[src/rtl/rv_ctrl_pkg.sv]
// Shared constants and types for the RV32 multi-cycle control path.
// Holds opcode values, ALUOp and ALU operation encodings, datapath mux
// selects, the sequencer state encoding and the control-strobe bundle.
package rv_ctrl_pkg;

    localparam int unsigned OPCODE_W = 7;
    localparam int unsigned FUNCT_W  = 4;
    localparam int unsigned ALUOP_W  = 2;
    localparam int unsigned OPER_W   = 4;
    localparam int unsigned SEL_W    = 2;
    localparam int unsigned STATE_W  = 4;

    // Supported major opcodes (IR[6:0])
    localparam logic [OPCODE_W-1:0] OP_R      = 7'b0110011;
    localparam logic [OPCODE_W-1:0] OP_I      = 7'b0010011;
    localparam logic [OPCODE_W-1:0] OP_LOAD   = 7'b0000011;
    localparam logic [OPCODE_W-1:0] OP_STORE  = 7'b0100011;
    localparam logic [OPCODE_W-1:0] OP_BRANCH = 7'b1100011;

    // ALUOp encodings driven into ALU_Control
    localparam logic [ALUOP_W-1:0] ALUOP_ADD   = 2'b00;
    localparam logic [ALUOP_W-1:0] ALUOP_SUB   = 2'b01;
    localparam logic [ALUOP_W-1:0] ALUOP_FUNCT = 2'b10;

    // ALU operation codes produced by ALU_Control
    localparam logic [OPER_W-1:0] OPER_AND = 4'b0000;
    localparam logic [OPER_W-1:0] OPER_OR  = 4'b0001;
    localparam logic [OPER_W-1:0] OPER_ADD = 4'b0010;
    localparam logic [OPER_W-1:0] OPER_SUB = 4'b0110;
    localparam logic [OPER_W-1:0] OPER_SLT = 4'b0111;

    // ALU operand selects
    localparam logic [SEL_W-1:0] SRCA_PC    = 2'b00;
    localparam logic [SEL_W-1:0] SRCA_REGA  = 2'b01;
    localparam logic [SEL_W-1:0] SRCA_OLDPC = 2'b10;
    localparam logic [SEL_W-1:0] SRCB_REGB  = 2'b00;
    localparam logic [SEL_W-1:0] SRCB_FOUR  = 2'b01;
    localparam logic [SEL_W-1:0] SRCB_IMM   = 2'b10;

    typedef enum logic [STATE_W-1:0] {
        S_FETCH    = 4'd0,
        S_DECODE   = 4'd1,
        S_EXEC_R   = 4'd2,
        S_EXEC_I   = 4'd3,
        S_ALU_WB   = 4'd4,
        S_MEMADR   = 4'd5,
        S_MEMREAD  = 4'd6,
        S_MEMWRITE = 4'd7,
        S_MEM_WB   = 4'd8,
        S_BRANCH   = 4'd9,
        S_HALT     = 4'd10
    } state_e;

    // Per-cycle datapath strobes issued by the sequencer
    typedef struct packed {
        logic               mem_req;
        logic               iord;
        logic               mem_read;
        logic               mem_write;
        logic               ir_write;
        logic               pc_write;
        logic               pc_src;
        logic [SEL_W-1:0]   alu_src_a;
        logic [SEL_W-1:0]   alu_src_b;
        logic               mem_to_reg;
        logic               reg_write;
        logic [ALUOP_W-1:0] alu_op;
    } ctrl_t;

endpackage

[src/rtl/ALU_Control.sv]
// ALU operation decoder.
// Ports: alu_op_i (add/sub/use funct), funct_i ({IR[30], IR[14:12]}),
//        operation_o (4-bit ALU operation).
module ALU_Control
    import rv_ctrl_pkg::*;
(
    input  logic [ALUOP_W-1:0] alu_op_i,
    input  logic [FUNCT_W-1:0] funct_i,
    output logic [OPER_W-1:0]  operation_o
);

    // Fixed add/sub for address and compare, funct decode for ALU instructions
    always_comb begin
        operation_o = OPER_ADD;
        case (alu_op_i)
            ALUOP_ADD: operation_o = OPER_ADD;
            ALUOP_SUB: operation_o = OPER_SUB;
            ALUOP_FUNCT: begin
                case (funct_i)
                    4'b0000: operation_o = OPER_ADD;
                    4'b1000: operation_o = OPER_SUB;
                    4'b0111: operation_o = OPER_AND;
                    4'b0110: operation_o = OPER_OR;
                    4'b0010: operation_o = OPER_SLT;
                    default: operation_o = OPER_ADD;
                endcase
            end
            default: operation_o = OPER_ADD;
        endcase
    end

endmodule

[src/rtl/multicycle_control.sv]
// Multi-cycle sequencer for the RV32 subset (R-type, I-ALU, lw, sw, beq).
// One FSM issues per-state datapath strobes; instruction and data accesses
// share one req/ready memory port guarded by a wait-state timeout.
// Ports: clk, reset (async, active-low); Opcode/Funct/Zero from datapath;
//        mem_ready/mem_req memory handshake; IorD, MemRead, MemWrite, IRWrite,
//        PCWrite, PCSrc, ALUSrcA, ALUSrcB, MemtoReg, RegWrite, Operation
//        datapath controls; illegal_op, bus_err sticky status; retired count.
module multicycle_control
    import rv_ctrl_pkg::*;
#(
    parameter int unsigned MEM_TIMEOUT = 16,
    parameter int unsigned CNT_W       = 32
) (
    input  logic                clk,
    input  logic                reset,
    input  logic [OPCODE_W-1:0] Opcode,
    input  logic [FUNCT_W-1:0]  Funct,
    input  logic                Zero,
    input  logic                mem_ready,
    output logic                mem_req,
    output logic                IorD,
    output logic                MemRead,
    output logic                MemWrite,
    output logic                IRWrite,
    output logic                PCWrite,
    output logic                PCSrc,
    output logic [SEL_W-1:0]    ALUSrcA,
    output logic [SEL_W-1:0]    ALUSrcB,
    output logic                MemtoReg,
    output logic                RegWrite,
    output logic [OPER_W-1:0]   Operation,
    output logic                illegal_op,
    output logic                bus_err,
    output logic [CNT_W-1:0]    retired
);

    localparam int unsigned WAIT_W = $clog2(MEM_TIMEOUT + 1);

    state_e              state_q, state_d;
    logic [WAIT_W-1:0]   wait_q, wait_d;
    logic [CNT_W-1:0]    retired_q, retired_d;
    logic                illegal_q, illegal_d;
    logic                bus_err_q, bus_err_d;

    ctrl_t               ctrl_c;
    ctrl_t               ctrl_gated_c;
    logic [FUNCT_W-1:0]  alu_funct_c;
    logic [OPER_W-1:0]   operation_c;
    logic                retire_c;
    logic                timeout_c;

    // State and counters
    always_ff @(posedge clk or negedge reset) begin
        if (!reset) begin
            state_q   <= S_FETCH;
            wait_q    <= '0;
            retired_q <= '0;
            illegal_q <= 1'b0;
            bus_err_q <= 1'b0;
        end else begin
            state_q   <= state_d;
            wait_q    <= wait_d;
            retired_q <= retired_d;
            illegal_q <= illegal_d;
            bus_err_q <= bus_err_d;
        end
    end

    // Next state and Moore strobes; a ready in the timeout cycle still completes
    always_comb begin
        state_d     = state_q;
        ctrl_c      = '0;
        alu_funct_c = Funct;
        retire_c    = 1'b0;
        illegal_d   = illegal_q;
        bus_err_d   = bus_err_q;
        timeout_c   = (wait_q == WAIT_W'(MEM_TIMEOUT));

        case (state_q)
            S_FETCH: begin
                ctrl_c.mem_req   = 1'b1;
                ctrl_c.mem_read  = 1'b1;
                ctrl_c.alu_src_a = SRCA_PC;
                ctrl_c.alu_src_b = SRCB_FOUR;
                ctrl_c.alu_op    = ALUOP_ADD;
                if (mem_ready) begin
                    ctrl_c.ir_write = 1'b1;
                    ctrl_c.pc_write = 1'b1;
                    state_d         = S_DECODE;
                end else if (timeout_c) begin
                    bus_err_d = 1'b1;
                    state_d   = S_HALT;
                end
            end
            S_DECODE: begin
                ctrl_c.alu_src_a = SRCA_OLDPC;
                ctrl_c.alu_src_b = SRCB_IMM;
                ctrl_c.alu_op    = ALUOP_ADD;
                case (Opcode)
                    OP_R:              state_d = S_EXEC_R;
                    OP_I:              state_d = S_EXEC_I;
                    OP_LOAD, OP_STORE: state_d = S_MEMADR;
                    OP_BRANCH:         state_d = S_BRANCH;
                    default: begin
                        illegal_d = 1'b1;
                        state_d   = S_HALT;
                    end
                endcase
            end
            S_EXEC_R: begin
                ctrl_c.alu_src_a = SRCA_REGA;
                ctrl_c.alu_src_b = SRCB_REGB;
                ctrl_c.alu_op    = ALUOP_FUNCT;
                state_d          = S_ALU_WB;
            end
            S_EXEC_I: begin
                // IR[30] is immediate data for I-type, not a sub selector
                ctrl_c.alu_src_a = SRCA_REGA;
                ctrl_c.alu_src_b = SRCB_IMM;
                ctrl_c.alu_op    = ALUOP_FUNCT;
                alu_funct_c      = {1'b0, Funct[2:0]};
                state_d          = S_ALU_WB;
            end
            S_ALU_WB: begin
                ctrl_c.reg_write = 1'b1;
                retire_c         = 1'b1;
                state_d          = S_FETCH;
            end
            S_MEMADR: begin
                ctrl_c.alu_src_a = SRCA_REGA;
                ctrl_c.alu_src_b = SRCB_IMM;
                ctrl_c.alu_op    = ALUOP_ADD;
                state_d          = (Opcode == OP_LOAD) ? S_MEMREAD : S_MEMWRITE;
            end
            S_MEMREAD: begin
                ctrl_c.mem_req  = 1'b1;
                ctrl_c.mem_read = 1'b1;
                ctrl_c.iord     = 1'b1;
                if (mem_ready) begin
                    state_d = S_MEM_WB;
                end else if (timeout_c) begin
                    bus_err_d = 1'b1;
                    state_d   = S_HALT;
                end
            end
            S_MEMWRITE: begin
                ctrl_c.mem_req   = 1'b1;
                ctrl_c.mem_write = 1'b1;
                ctrl_c.iord      = 1'b1;
                if (mem_ready) begin
                    retire_c = 1'b1;
                    state_d  = S_FETCH;
                end else if (timeout_c) begin
                    bus_err_d = 1'b1;
                    state_d   = S_HALT;
                end
            end
            S_MEM_WB: begin
                ctrl_c.reg_write  = 1'b1;
                ctrl_c.mem_to_reg = 1'b1;
                retire_c          = 1'b1;
                state_d           = S_FETCH;
            end
            S_BRANCH: begin
                ctrl_c.alu_src_a = SRCA_REGA;
                ctrl_c.alu_src_b = SRCB_REGB;
                ctrl_c.alu_op    = ALUOP_SUB;
                ctrl_c.pc_write  = Zero;
                ctrl_c.pc_src    = Zero;
                retire_c         = 1'b1;
                state_d          = S_FETCH;
            end
            S_HALT: state_d = S_HALT;
            default: state_d = S_HALT;
        endcase
    end

    // Wait counter runs only while parked in a memory state; any entry restarts it
    always_comb begin
        wait_d = '0;
        if ((state_q == S_FETCH || state_q == S_MEMREAD || state_q == S_MEMWRITE)
            && (state_d == state_q)) begin
            wait_d = wait_q + WAIT_W'(1);
        end
    end

    // Retired counter wraps naturally
    always_comb begin
        retired_d = retired_q;
        if (retire_c) begin
            retired_d = retired_q + CNT_W'(1);
        end
    end

    ALU_Control u_alu_ctl (
        .alu_op_i    (ctrl_c.alu_op),
        .funct_i     (alu_funct_c),
        .operation_o (operation_c)
    );

    // Reset forces every control output low without waiting for a clock
    assign ctrl_gated_c = reset ? ctrl_c : '0;

    assign mem_req    = ctrl_gated_c.mem_req;
    assign IorD       = ctrl_gated_c.iord;
    assign MemRead    = ctrl_gated_c.mem_read;
    assign MemWrite   = ctrl_gated_c.mem_write;
    assign IRWrite    = ctrl_gated_c.ir_write;
    assign PCWrite    = ctrl_gated_c.pc_write;
    assign PCSrc      = ctrl_gated_c.pc_src;
    assign ALUSrcA    = ctrl_gated_c.alu_src_a;
    assign ALUSrcB    = ctrl_gated_c.alu_src_b;
    assign MemtoReg   = ctrl_gated_c.mem_to_reg;
    assign RegWrite   = ctrl_gated_c.reg_write;
    assign Operation  = reset ? operation_c : '0;
    assign illegal_op = illegal_q;
    assign bus_err    = bus_err_q;
    assign retired    = retired_q;

endmodule

[config.mk]
export PLATFORM = asap7
export DESIGN_NAME = multicycle_control
export DESIGN_NICKNAME = d
export VERILOG_FILES = /design/src/rtl/rv_ctrl_pkg.sv /design/src/rtl/ALU_Control.sv /design/src/rtl/multicycle_control.sv
export SDC_FILE = /design/constraint.sdc
export NUM_CORES = 1
export LEC_CHECK = 0
export BUFFER_PORTS_ARGS = -buffer_cell BUFx4_ASAP7_75t_R
export CORE_ASPECT_RATIO = 0.75
export CORE_MARGIN = 1
export CORE_UTILIZATION = 40
export CORNER = TC
export DETAILED_ROUTE_END_ITERATION = 8
export PLACE_DENSITY = 0.72
export SKIP_LAST_GASP = 1
export SLEW_MARGIN = 25
export SYNTH_ARGS = -nofsm -noshare
export SYNTH_HDL_FRONTEND = slang
export SYNTH_SLANG_ARGS = --single-unit
[constraint.sdc]
# times in ps, capacitances in fF
create_clock -name clk -period 640 [get_ports clk]
set_input_delay 64 -clock clk [delete_from_list [all_inputs] [get_ports clk]]
set_output_delay 64 -clock clk [all_outputs]
set_load 2 [all_outputs]
==> reports/qor.yml, run 1 <==
status: "finished, final reports clean"
synth_flop_cell: "DFFASRHQNx1_ASAP7_75t_R"
grt_start_max_net_pins: 53
finalNetCount: 387
wl_per_cell_um: 1.71
post-dp-hpwl_um: 573
global_route.overflow_total: 0
gr-usage-all-layers: 0.0665
worstPathMaxFanout: 19
netSwitchingFraction: 0.390
final-max-slew-violation-count: 0
reg2reg_setup_slack_ps: 263
detail_route.drc_violations: 0
post_dp_cell_area_sq_um: 47.7
worstHoldPathType: "in -> async"
fraction_of_final_layout_cells_sized_beyond_drive_strength_1: 0.324
ir_drop_v: 0.00209
finalWorstPathRequiredPeriod_ps: 415
synth-adder-area-share: 0
dr.pass1.iters: 3
cts_root_buf: "BUFx4_ASAP7_75t_R"
stdcell_area_sq_um: 48.6
num_rows: 31
timing.final.crit_share: 0.649
worstMarginPinSlew_ps: 142
finalClockSkew_ps: 3.91
port_buffers: 64
critPathLaunchType: "flip-flop"
post_synthesis_sequential_element_count: 43
num_io_pins: 66
critPathMostFrequentCell: "OR3x1_ASAP7_75t_R"
share_of_the_synthesized_netlist_area_taken_by_xor_and_xnor_gates: 0.138
first_global_vias: 2784
gp_routability_congestion: 0.578
rsz_0062_raised_after_global_routing: "false"
worst_setup_hold_path_clk_slew_ps: 25
synth_comb_area_leader: "simple AND/OR/NAND/NOR gates"
async_reset_ff_frac: 1.00
timing.critical_path.slowest_stage_cell: "DFFASRHQNx1_ASAP7_75t_R"
clock_tree.htree_level_count: 2
critPathTopFamily: "flip-flops"
net-switching-power_w: 0.000129
synth_top_cell_by_area: "DFFASRHQNx1_ASAP7_75t_R"
vias_per_cell: 6.65
initial_core_util: 0.409
power_frac_clock: 0.154
report.power.total_w: 0.000331
critPathRequiredTime_ps: 576
max_stage_delay_ps: 118
die-area_sq_um: 140
pwr-share-seq: 0.361
detail_route.wirelength_um: 744
clk_latency_ps: 56
cp.buffers_inverters: 2
clock_tree_from_tritoncts: "built"
post_cts_resize_count: 0
cts-buffers-inserted: 5
timing_worst_setup_path_type: "reg -> out"
clock_sinks: 43
p_leak_nw: 41.8
synth_simple_gate_area_frac: 0.274
post-cts-setup-buffers: 0
synth.area.top_cells: "DFFASRHQNx1_ASAP7_75t_R, XNOR2x2_ASAP7_75t_R, XNOR2x1_ASAP7_75t_R"
n_antenna_cell: 0
wire_length_of_the_first_global_routing_pass_um: 1240
post_synthesis_instance_total: 272
final-setup-viol-count: 0
initialDrtViolationCount: 103
synth.cell_area_sq_um: 38.6
ant_nets: 0
ys.warnings.count: 1
critPathCaptureType: "output port"
fp.dieW_um: 13.3
core_area_sq_um: 94.5
syn_area_per_cell_sq_um: 0.142
ctsLongestPathBuffers: 2
maxCapViolCount: 0
data_arrival_critical_path_ps: 351
synth_largest_type_area_fraction: 0.422
via_count: 2894
internal_power_w: 0.000202
combinationalPowerShare: 0.485
synth_compound_area_frac: 0.0827
max_freq_ghz: 2.41
seq_area_frac_synth: 0.422
slew_headroom: 0.555
netlist-cell-type-count: 32
cell_by_cell_listing_of_the_critical_path: "INVx2 > OR3x1 > OR3x1 > NOR2x1 > AO21x1 > BUFx4"
die_height_um: 10.5
timing_hold_violations_final: 0
power-per-cell-area_nw_per_um2: 6820
finalSetupTns_ps: 0
count_of_hold_fix_buffers_inserted_at_cts: 0
syn_to_final_growth_pct: 25.8
-- cell type report --
| type | count | area [sq um] |
|---|---|---|
| Fill cell | 501 | 45.9 |
| Inverter | 45 | 1.98 |
| Tie cell | 44 | 1.92 |
| Timing Repair Buffer | 64 | 6.53 |
| Sequential cell | 43 | 16.3 |
| Clock buffer | 8 | 0.933 |
| Multi-Input combinational cell | 169 | 19.1 |
| Tap cell | 62 | 1.81 |
-- metrics by stage --
stage          utilization  setup slack (ps)  cells  hold WS, ps
6_report             0.514               225    435         18.7
5_1_grt              0.514               213    435         27.8
4_1_cts              0.514               223    435         27.9
3_5_place_dp         0.505               267    427         66.1
3_3_place_gp         0.505               274    427         64.1
2_1_floorplan            -               315    314         42.8
-- cell families (layout without fill, tap and decap cells) --
logic type             count (synthesis)  after routing
XOR/XNOR                              32             32
AO/OA/AOI/OAI                         26             26
buffers and inverters                 58            117
AND/OR/NAND/NOR                      111            111
flip-flops                            43             43
other                                  2             44
-- layout by cell type, fill, tap and decap left out, drive strengths merged --
cell        n
BUF        72
INV        45
DFFASRHQN  43
TIEHI      43
XNOR2      30
OR4        20
OR3        19
OR2        11
AND3       11
OR5        11
AND2       10
NOR2        9
NAND2       8
AO21        7
AND4        6
AND5        6
OA21        5
OAI21       4
XOR2        2
OA31        2
AOI21       2
OAI22       1
AOI211      1
AOI221      1
AO221       1
OA211       1
OA22        1
TIELO       1
-- layer usage --
layer | global-route usage | routed length (um) | part of all wire
M5 | 0.0285 | 47 | 0.063
M7 | 0 | 0 | 0
M6 | 0 | 0 | 0
M2 | 0.149 | 264 | 0.35
M3 | 0.128 | 356 | 0.48
M4 | 0.0210 | 76 | 0.10
-- worst paths after layout --
path / start / endpoint / cells after the start
worst min-delay path: reset / retired[15]$_DFFE_PN0P_ / 1
worst max-delay path: state_q[3]$_DFF_PN0_ / Operation[2] / 6
min in group clk: mem_ready / state_q[2]$_DFF_PN0_ / 3
worst max register to register: state_q[3]$_DFF_PN0_ / retired[8]$_DFFE_PN0P_ / 5
worst min register to register: retired[12]$_DFFE_PN0P_ / retired[12]$_DFFE_PN0P_ / 1
max in group asynchronous: reset / state_q[3]$_DFF_PN0_ / 1
-- sequential cells by signal, indices dropped and copies added (netlist names) --
name and flops:
wait_q 5, retired 32, illegal_op 1, state_q 4
bus_err 1
-- cells in the mapped netlist (5+ instances only) --
master / instances
OR3x1_ASAP7_75t_R: 19
BUFx2_ASAP7_75t_R: 8
XNOR2x2_ASAP7_75t_R: 16
DFFASRHQNx1_ASAP7_75t_R: 43
AO21x1_ASAP7_75t_R: 7
OA21x2_ASAP7_75t_R: 5
AND2x2_ASAP7_75t_R: 10
AND3x1_ASAP7_75t_R: 11
XNOR2x1_ASAP7_75t_R: 14
OR5x1_ASAP7_75t_R: 11
AND4x1_ASAP7_75t_R: 6
OR2x2_ASAP7_75t_R: 11
INVx1_ASAP7_75t_R: 44
NOR2x1_ASAP7_75t_R: 9
OR4x1_ASAP7_75t_R: 20
NAND2x1_ASAP7_75t_R: 8
AND5x1_ASAP7_75t_R: 6
-- power by group through the flow --
stage	Sequential, W	Clock [W]	Combinational [W]
6_report	0.000120	0.0000511	0.000161
5_1_grt	0.000121	0.0000538	0.000168
4_1_cts	0.000119	0.0000514	0.000161
3_5_place_dp	0.000121	0	0.000161
3_3_place_gp	0.000121	0	0.000160
2_1_floorplan	0.000106	0	0.000136
(Power assumes the default switching activity.)
==> inputs of run 2 (changes only) <==
- ABC_AREA: unset -> 1
- PLACE_DENSITY: 0.72 -> 0.74
- clock period: 640 -> 334 ps (I/O delays scaled with it)
==> run 2 against run 1 <==
Against the previous run: count of clock-buffer cells in the layout down 1; clock skew down 0.72 ps; worst setup slack worse by 220 ps; global-route usage up 0.18 points; worst hold slack worse by 4.9 ps; sequential power up 41%; critical path type unchanged; critical endpoint is now Operation[0]; highest routed layer unchanged.
==> reports/qor.yml, run 2 <==
critPathCaptureType: "output port"  # unchanged
data_arrival_critical_path_ps: 295  # was 351 ps
fp.dieW_um: 14.1  # was 13.3 um
critPathTopFamily: "simple AND/OR/NAND/NOR gates"  # was flip-flops
gr-usage-m3: 0.132  # was 0.128
critPathMostFrequentCell: "AND3x1_ASAP7_75t_R"  # was OR3x1_ASAP7_75t_R
cts-buffers-inserted: 5  # unchanged
reg2reg_setup_slack_ps: 19  # was 263 ps
wl_per_cell_um: 1.66  # was 1.71 um
n_antenna_cell: 0  # unchanged
timing.final.crit_share: 0.984
worstMarginPinSlew_ps: 83.7  # was 142 ps
critical_path.reg2reg.endpoint: "retired[31]$_DFFE_PN0P_"  # was retired[8]$_DFFE_PN0P_
route.m3.wl_um: 404  # was 356 um
synth_comb_area_leader: "simple AND/OR/NAND/NOR gates"  # unchanged
status: "finished, final reports clean"  # unchanged
post_synthesis_instance_total: 325  # was 272
num_rows: 33  # was 31
clock_sinks: 43  # unchanged
initial_core_util: 0.408  # was 0.409
place_ws_ps: 13.4  # was 267 ps
netlist-cell-type-count: 33  # was 32
final-max-slew-violation-count: 0  # unchanged
synth-adder-area-share: 0  # unchanged
rr_startpoint: "state_q[0]$_DFF_PN0_"  # was state_q[3]$_DFF_PN0_
globalRoutem2Util: 0.158  # was 0.149
finalNetCount: 465  # was 387
cp.buffers_inverters: 2  # unchanged
vias_per_cell: 6.05  # was 6.65
post_synthesis_sequential_element_count: 43  # unchanged
yosysMostFrequentCell: "INVx1_ASAP7_75t_R"  # unchanged
share_of_the_synthesized_netlist_area_taken_by_xor_and_xnor_gates: 0.110  # was 0.138
final-setup-viol-count: 0  # unchanged
grtUsagem4: 0.0234  # was 0.0210
clock_tree.htree_level_count: 2  # unchanged
finalWorstSetupSlack_ps: 5.38  # was 225 ps
synth.area.top_cells: "DFFASRHQNx1_ASAP7_75t_R, XOR2x2_ASAP7_75t_R, NOR2x1_ASAP7_75t_R"  # was DFFASRHQNx1_ASAP7_75t_R, XNOR2x2_ASAP7_75t_R, XNOR2x1_ASAP7_75t_R
holdWs_ps: 13.8  # was 18.7 ps
seq_area_frac_synth: 0.373  # was 0.422
via_count: 3124  # was 2894
ir_drop_v: 0.00328  # was 0.00209 V
largest_register_ffs: 32  # unchanged
finalWorstPathRequiredPeriod_ps: 329
power-per-cell-area_nw_per_um2: 11300  # was 6820 nW/um^2
routedLengthm2_um: 335  # was 264 um
p_leak_nw: 48.8  # was 41.8 nW
syn_to_final_growth_pct: 28.3  # was 25.8%
timing.reg2reg.worst_path_depth: 10  # was 5
synth_simple_gate_area_frac: 0.356  # was 0.274
dpl.cell_count: 499  # was 427
commonest_non_fill_non_tap_cell_in_the_layout: "BUFx4_ASAP7_75t_R"  # unchanged
clk_latency_ps: 57  # was 56 ps
first_global_vias: 2957  # was 2784
global_route.overflow_total: 0  # unchanged
synth_top_cell_by_area: "DFFASRHQNx1_ASAP7_75t_R"  # unchanged
ctsLongestPathBuffers: 2  # unchanged
wire_length_of_the_first_global_routing_pass_um: 1360  # was 1240 um
critPathRequiredTime_ps: 301  # was 576 ps
slew_headroom: 0.738  # was 0.555
die-area_sq_um: 156  # was 140 sq um
synth_compound_area_frac: 0.0850  # was 0.0827
timing_hold_violations_final: 0  # unchanged
clock_tree_from_tritoncts: "built"  # unchanged
synth.cell_area_sq_um: 43.7  # was 38.6 sq um
post_synth_top_cells: "INVx1_ASAP7_75t_R, DFFASRHQNx1_ASAP7_75t_R, NOR2x1_ASAP7_75t_R"  # was INVx1_ASAP7_75t_R, DFFASRHQNx1_ASAP7_75t_R, OR4x1_ASAP7_75t_R
mostFrequentLayoutCells: "BUFx4_ASAP7_75t_R, INVx1_ASAP7_75t_R, DFFASRHQNx1_ASAP7_75t_R, TIEHIx1_ASAP7_75t_R, NOR2x1_ASAP7_75t_R"  # was BUFx4_ASAP7_75t_R, INVx1_ASAP7_75t_R, DFFASRHQNx1_ASAP7_75t_R, TIEHIx1_ASAP7_75t_R, OR4x1_ASAP7_75t_R
detail_route.drc_violations: 0  # unchanged
grt_most_used_layer: "M2"  # unchanged
cts_root_buf: "BUFx4_ASAP7_75t_R"  # unchanged
die_height_um: 11.1  # was 10.5 um
ys.warnings.count: 1  # unchanged
grt_start_max_net_pins: 26  # was 53
gr-usage-all-layers: 0.0683  # was 0.0665
syn_area_per_cell_sq_um: 0.135  # was 0.142 sq um
dr.pass1.iters: 4  # was 3
synth_flop_cell: "DFFASRHQNx1_ASAP7_75t_R"  # unchanged
post-dp-hpwl_um: 708  # was 573 um
worstHoldPathType: "in -> async"  # unchanged
synth_largest_type_area_fraction: 0.373  # was 0.422
max_stage_delay_ps: 85  # was 118 ps
timing_worst_setup_path_type: "reg -> out"  # unchanged
max_freq_ghz: 3.04
rsz_0062_raised_after_global_routing: "true"  # was false
core_area_sq_um: 107  # was 94.5 sq um
critPathLaunchType: "flip-flop"  # unchanged
initialDrtViolationCount: 63  # was 103
fraction_of_final_layout_cells_sized_beyond_drive_strength_1: 0.349  # was 0.324
gp_routability_congestion: 0.587  # was 0.578
routed_wire_length_on_m4_um: 79  # was 76 um
finalClockSkew_ps: 3.19  # was 3.91 ps
timing.critical_path.slowest_stage_cell: "DFFASRHQNx1_ASAP7_75t_R"  # unchanged
detail_route.wirelength_um: 854  # was 744 um
num_io_pins: 66  # unchanged
ant_nets: 0  # unchanged
port_buffers: 64  # unchanged
maxCapViolCount: 0  # unchanged
post_layout_nonfiller_instances: 516  # was 435
cell_by_cell_listing_of_the_critical_path: "NOR2x1 > NAND2x1 > AND2x2 > INVx1 > AND3x1 > AND3x1 > BUFx4f"  # was INVx2 > OR3x1 > OR3x1 > NOR2x1 > AO21x1 > BUFx4
worst_setup_hold_path_clk_slew_ps: 24  # was 25 ps
async_reset_ff_frac: 1.00  # unchanged
worstPathMaxFanout: 5  # was 19
==> run 2: changes by cell type in the layout (fill, tap and decap cells not counted), sizes merged, moves of 12 or more <==
cell   before  now
AND3       11   23
BUF        72   89
INV        45   59
NAND2       8   35
NOR2        9   45
OR3        19    4
OR4        20    1
XNOR2      30    1
XOR2        2   29
==> run 2: layout make-up <==
class                      instances  area, sq um
fill                             551         51.2
multi-input combinational        215         24.2
sequential                        43         16.3
timing repair buffer              82         8.22
inverter                          59         2.65
tap                               66         1.92
tie                               44         1.92
clock buffer                       7        0.889
==> run 2: metrics by stage <==
stage           util  TNS (ps)  cell area (sq um)  total power [W]
6_report       0.523         0               56.1         0.000636
4_1_cts        0.517    -0.980               55.5         0.000623
3_3_place_gp   0.505         0               54.1         0.000514
2_1_floorplan      -         0               45.6         0.000431
5_1_grt        0.523     -3.88               56.1         0.000660
3_5_place_dp   0.505         0               54.1         0.000517
==> run 2: per-layer routing <==
layer | vias up | share of wire
M1 | 1206 | -
M4 | 56 | 0.093
M7 | - | 0
M3 | 179 | 0.47
M6 | 0 | 0
M5 | 0 | 0.041
M2 | 1683 | 0.39
==> run 2: timing repair <==
action / in CTS / in global routing
hold buffers: 1 / 0
endpoints found under the hold margin: 18 / 0
setup buffers: 3 / 6
resized for setup: 0 / 4
pin swaps: 0 / 7
setup endpoints to repair: 8 / 6
==> run 2: kinds of logic (layout without fill, tap and decap cells) <==
kind of cell              Yosys count  in the layout
AOI/OAI and AO/OA                  34             34
xor gates and xnor gates           30             30
buffers and inverters              65            148
DFF                                43             43
other                               2             44
and+or+nand+nor                   151            151
==> run 2: how the worst max path moves through the flow <==
stage	from	endpoint	slack, ps	depth (start not counted)
2_1_floorplan	state_q[1]$_DFF_PN0_	retired[31]$_DFFE_PN0P_	28	9
3_3_place_gp	state_q[3]$_DFF_PN0_	retired[31]$_DFFE_PN0P_	23	9
3_5_place_dp	state_q[3]$_DFF_PN0_	retired[31]$_DFFE_PN0P_	13	9
4_1_cts	state_q[0]$_DFF_PN0_	MemRead	-1	7
5_1_grt	state_q[0]$_DFF_PN0_	Operation[0]	-4	7
6_report	state_q[0]$_DFF_PN0_	Operation[0]	5	7
==> run 2: where the power goes <==
group | switching [W] | internal (W)
Clock | 0.0000468 | 0.0000497
Combinational | 0.000205 | 0.000166
Sequential | 0.0000219 | 0.000147
Total | 0.000273 | 0.000362
==> inputs of run 3 (changes only) <==
- CORE_ASPECT_RATIO: 0.75 -> unset
==> run 3 against run 2 <==
Against the previous run: worst setup slack better by 1.3 ps; fmax is 0.40% higher; wire length is 3.6% lower; non-clock buffer count is 1 lower.
==> reports/qor.yml, run 3 (synthesis results as in run 2) <==
internal_power_w: 0.000342  # was 0.000362 W
cp.buffers_inverters: 3  # was 2
clk_latency_ps: 57  # about the same
slew_headroom: 0.728  # was 0.738
via_count: 3048  # was 3124
worstHoldPathCells: 4
commonest_non_fill_non_tap_cell_in_the_layout: "BUFx4_ASAP7_75t_R"  # unchanged
power_frac_clock: 0.134  # was 0.152
fp.dieW_um: 12.5  # was 14.1 um
critPathMostFrequentCell: "NAND2x2_ASAP7_75t_R"  # was AND3x1_ASAP7_75t_R
report.power.total_w: 0.000622  # was 0.000636 W
grt_start_max_net_pins: 28  # was 26
worstHoldPathType: "in -> reg"  # was in -> async
core_area_sq_um: 107  # about the same
finalClockSkew_ps: 5.28  # was 3.19 ps
wl_per_cell_um: 1.56  # was 1.66 um
final-setup-viol-count: 0  # unchanged
wire_length_of_the_first_global_routing_pass_um: 1360  # about the same
clock_tree_from_tritoncts: "built"  # unchanged
critPathCaptureType: "output port"  # unchanged
initialDrtViolationCount: 29  # was 63
finalWorstSetupSlack_ps: 6.70  # was 5.38 ps
timing.reg2reg.worst_path_depth: 11  # was 10
holdWs_ps: 22.5  # was 13.8 ps
finalNetCount: 464  # was 465
worstPathMaxFanout: 5  # unchanged
num_io_pins: 66  # unchanged
max_stage_delay_ps: 64  # was 85 ps
detail_route.wirelength_um: 823  # was 854 um
source_of_the_worst_hold_timing_path: "mem_ready"
timing.critical_path.slowest_stage_cell: "DFFASRHQNx1_ASAP7_75t_R"  # unchanged
ant_nets: 0  # unchanged
timing.final.crit_share: 0.980  # was 0.984
status: "finished, final reports clean"  # unchanged
multiInputGateArea_sq_um: 24.4  # was 24.2 sq um
critPathRequiredTime_ps: 301  # about the same
initial_core_util: 0.409  # was 0.408
cell_by_cell_listing_of_the_critical_path: "BUFx3 > NAND2x2 > INVx2 > NAND2x2 > AND2x4 > NOR2x1 > AND2x2 > BUFx4"  # was NOR2x1 > NAND2x1 > AND2x2 > INVx1 > AND3x1 > AND3x1 > BUFx4f
cts-buffers-inserted: 5  # unchanged
detail_route.drc_violations: 0  # unchanged
worstMarginPinSlew_ps: 86.9  # was 83.7 ps
net-switching-power_w: 0.000280  # was 0.000273 W
place_ws_ps: 6.51  # was 13.4 ps
clock_tree.htree_level_count: 2  # unchanged
global_route.overflow_total: 0  # unchanged
timing_worst_setup_path_type: "reg -> out"  # unchanged
area.sequential_sq_um: 16.3  # unchanged
worst_hold_path.endpoint: "state_q[3]$_DFF_PN0_"
num-fill-cells: 596  # was 551
clock_sinks: 43  # unchanged
critPathLaunchType: "flip-flop"  # unchanged
cts_root_buf: "BUFx2_ASAP7_75t_R"  # was BUFx4_ASAP7_75t_R
timing_hold_violations_final: 0  # unchanged
data_arrival_critical_path_ps: 294  # was 295 ps
finalWorstPathRequiredPeriod_ps: 327  # was 329 ps
netSwitchingFraction: 0.450  # was 0.430
p_leak_nw: 48.3  # was 48.8 nW
reg2reg_setup_slack_ps: 20  # was 19 ps
largest_register_ffs: 32  # unchanged
critical_path.reg2reg.endpoint: "retired[24]$_DFFE_PN0P_"  # was retired[31]$_DFFE_PN0P_
post-dp-hpwl_um: 676  # was 708 um
port_buffers: 64  # unchanged
worst_setup_hold_path_clk_slew_ps: 39  # was 24 ps
die_height_um: 12.5  # was 11.1 um
critPathTopFamily: "simple AND/OR/NAND/NOR gates"  # unchanged
n_antenna_cell: 0  # unchanged
gp_routability_congestion: 0.522  # was 0.587
first_global_vias: 2968  # was 2957
gr-usage-all-layers: 0.0677  # was 0.0683
rr_startpoint: "state_q[2]$_DFF_PN0_"  # was state_q[0]$_DFF_PN0_
vias_per_cell: 5.79  # was 6.05
rsz_0062_raised_after_global_routing: "true"  # unchanged
ir_drop_v: 0.00356  # was 0.00328 V
die-area_sq_um: 155  # was 156 sq um
pwr-share-seq: 0.266  # was 0.265
final_core_util: 0.527  # was 0.523
power-per-cell-area_nw_per_um2: 11000  # was 11300 nW/um^2
max_freq_ghz: 3.06  # was 3.04 GHz
num_rows: 38  # was 33
ctsLongestPathBuffers: 2  # unchanged
combinationalPowerShare: 0.600  # was 0.583
syn_to_final_growth_pct: 28.8  # was 28.3%
fraction_of_final_layout_cells_sized_beyond_drive_strength_1: 0.358  # was 0.349
mostFrequentLayoutCells: "BUFx4_ASAP7_75t_R, INVx1_ASAP7_75t_R, DFFASRHQNx1_ASAP7_75t_R, TIEHIx1_ASAP7_75t_R, NOR2x1_ASAP7_75t_R"  # unchanged
dr.pass1.iters: 2  # was 4
maxCapViolCount: 0  # unchanged
final-max-slew-violation-count: 0  # unchanged
==> run 3: changes by cell type in the layout (fill, tap and decap cells not counted), sizes merged <==
cell  change
INV       +1
BUF       -1
==> run 3: layer usage <==
layer  track usage  wire [um]  vias to the layer above
M1               -          -                     1205
M6               0          0                        0
M7               0          0                        -
M2           0.143        290                     1634
M5          0.0234         38                        0
M4          0.0211         70                       48
M3           0.143        424                      161
==> run 3: worst max path at each step <==
stage,startpoint,end,cells after the start
final,state_q[0]$_DFF_PN0_,MemRead,8
after global routing,state_q[0]$_DFF_PN0_,PCWrite,8
after CTS,state_q[1]$_DFF_PN0_,MemRead,8
after detailed placement,state_q[1]$_DFF_PN0_,retired[24]$_DFFE_PN0P_,9
after global placement,state_q[1]$_DFF_PN0_,retired[31]$_DFFE_PN0P_,9
after floorplan,state_q[1]$_DFF_PN0_,retired[31]$_DFFE_PN0P_,9
==> run 3: final cells by class <==
class	count	area share
inverters	59	0.0476
tie cells	44	0.0342
repair buffers	81	0.143
well taps	76	0.0394
flip-flops and latches	43	0.289
multi-input cells	215	0.433
clock inverters	1	0.00155
clock buffers	7	0.0114
==> run 3: power by group through the flow <==
stage               Sequential [W]  Combinational, W   Clock, W
floorplan                 0.000172          0.000259          0
global placement          0.000181          0.000324          0
detailed placement        0.000182          0.000326          0
CTS                       0.000165          0.000359  0.0000847
global route              0.000167          0.000390  0.0000896
finish                    0.000165          0.000373  0.0000832
==> run 3: repair_timing <==
action,in CTS,in global routing
pin swaps,1,4
hold endpoints to repair,16,0
hold buffers,2,0
setup buffers,9,2
cloned,0,0
resized for setup,0,8
setup endpoints to repair,10,5
==> run 3: worst reg2reg max path, delay by kind of cell, from the launching register on <==
kind,cells,stage delay (ps)
buffers and inverters,2,34
AND/OR/NAND/NOR,9,188
flip-flops,1,76
==> run 3: metrics by stage <==
step	TNS, ps	area (sq um)	instances
2_1_floorplan	0	45.6	367
3_3_place_gp	0	54.1	505
3_5_place_dp	0	54.1	505
4_1_cts	0	55.8	524
5_1_grt	-3.25	56.3	526
6_report	0	56.3	526
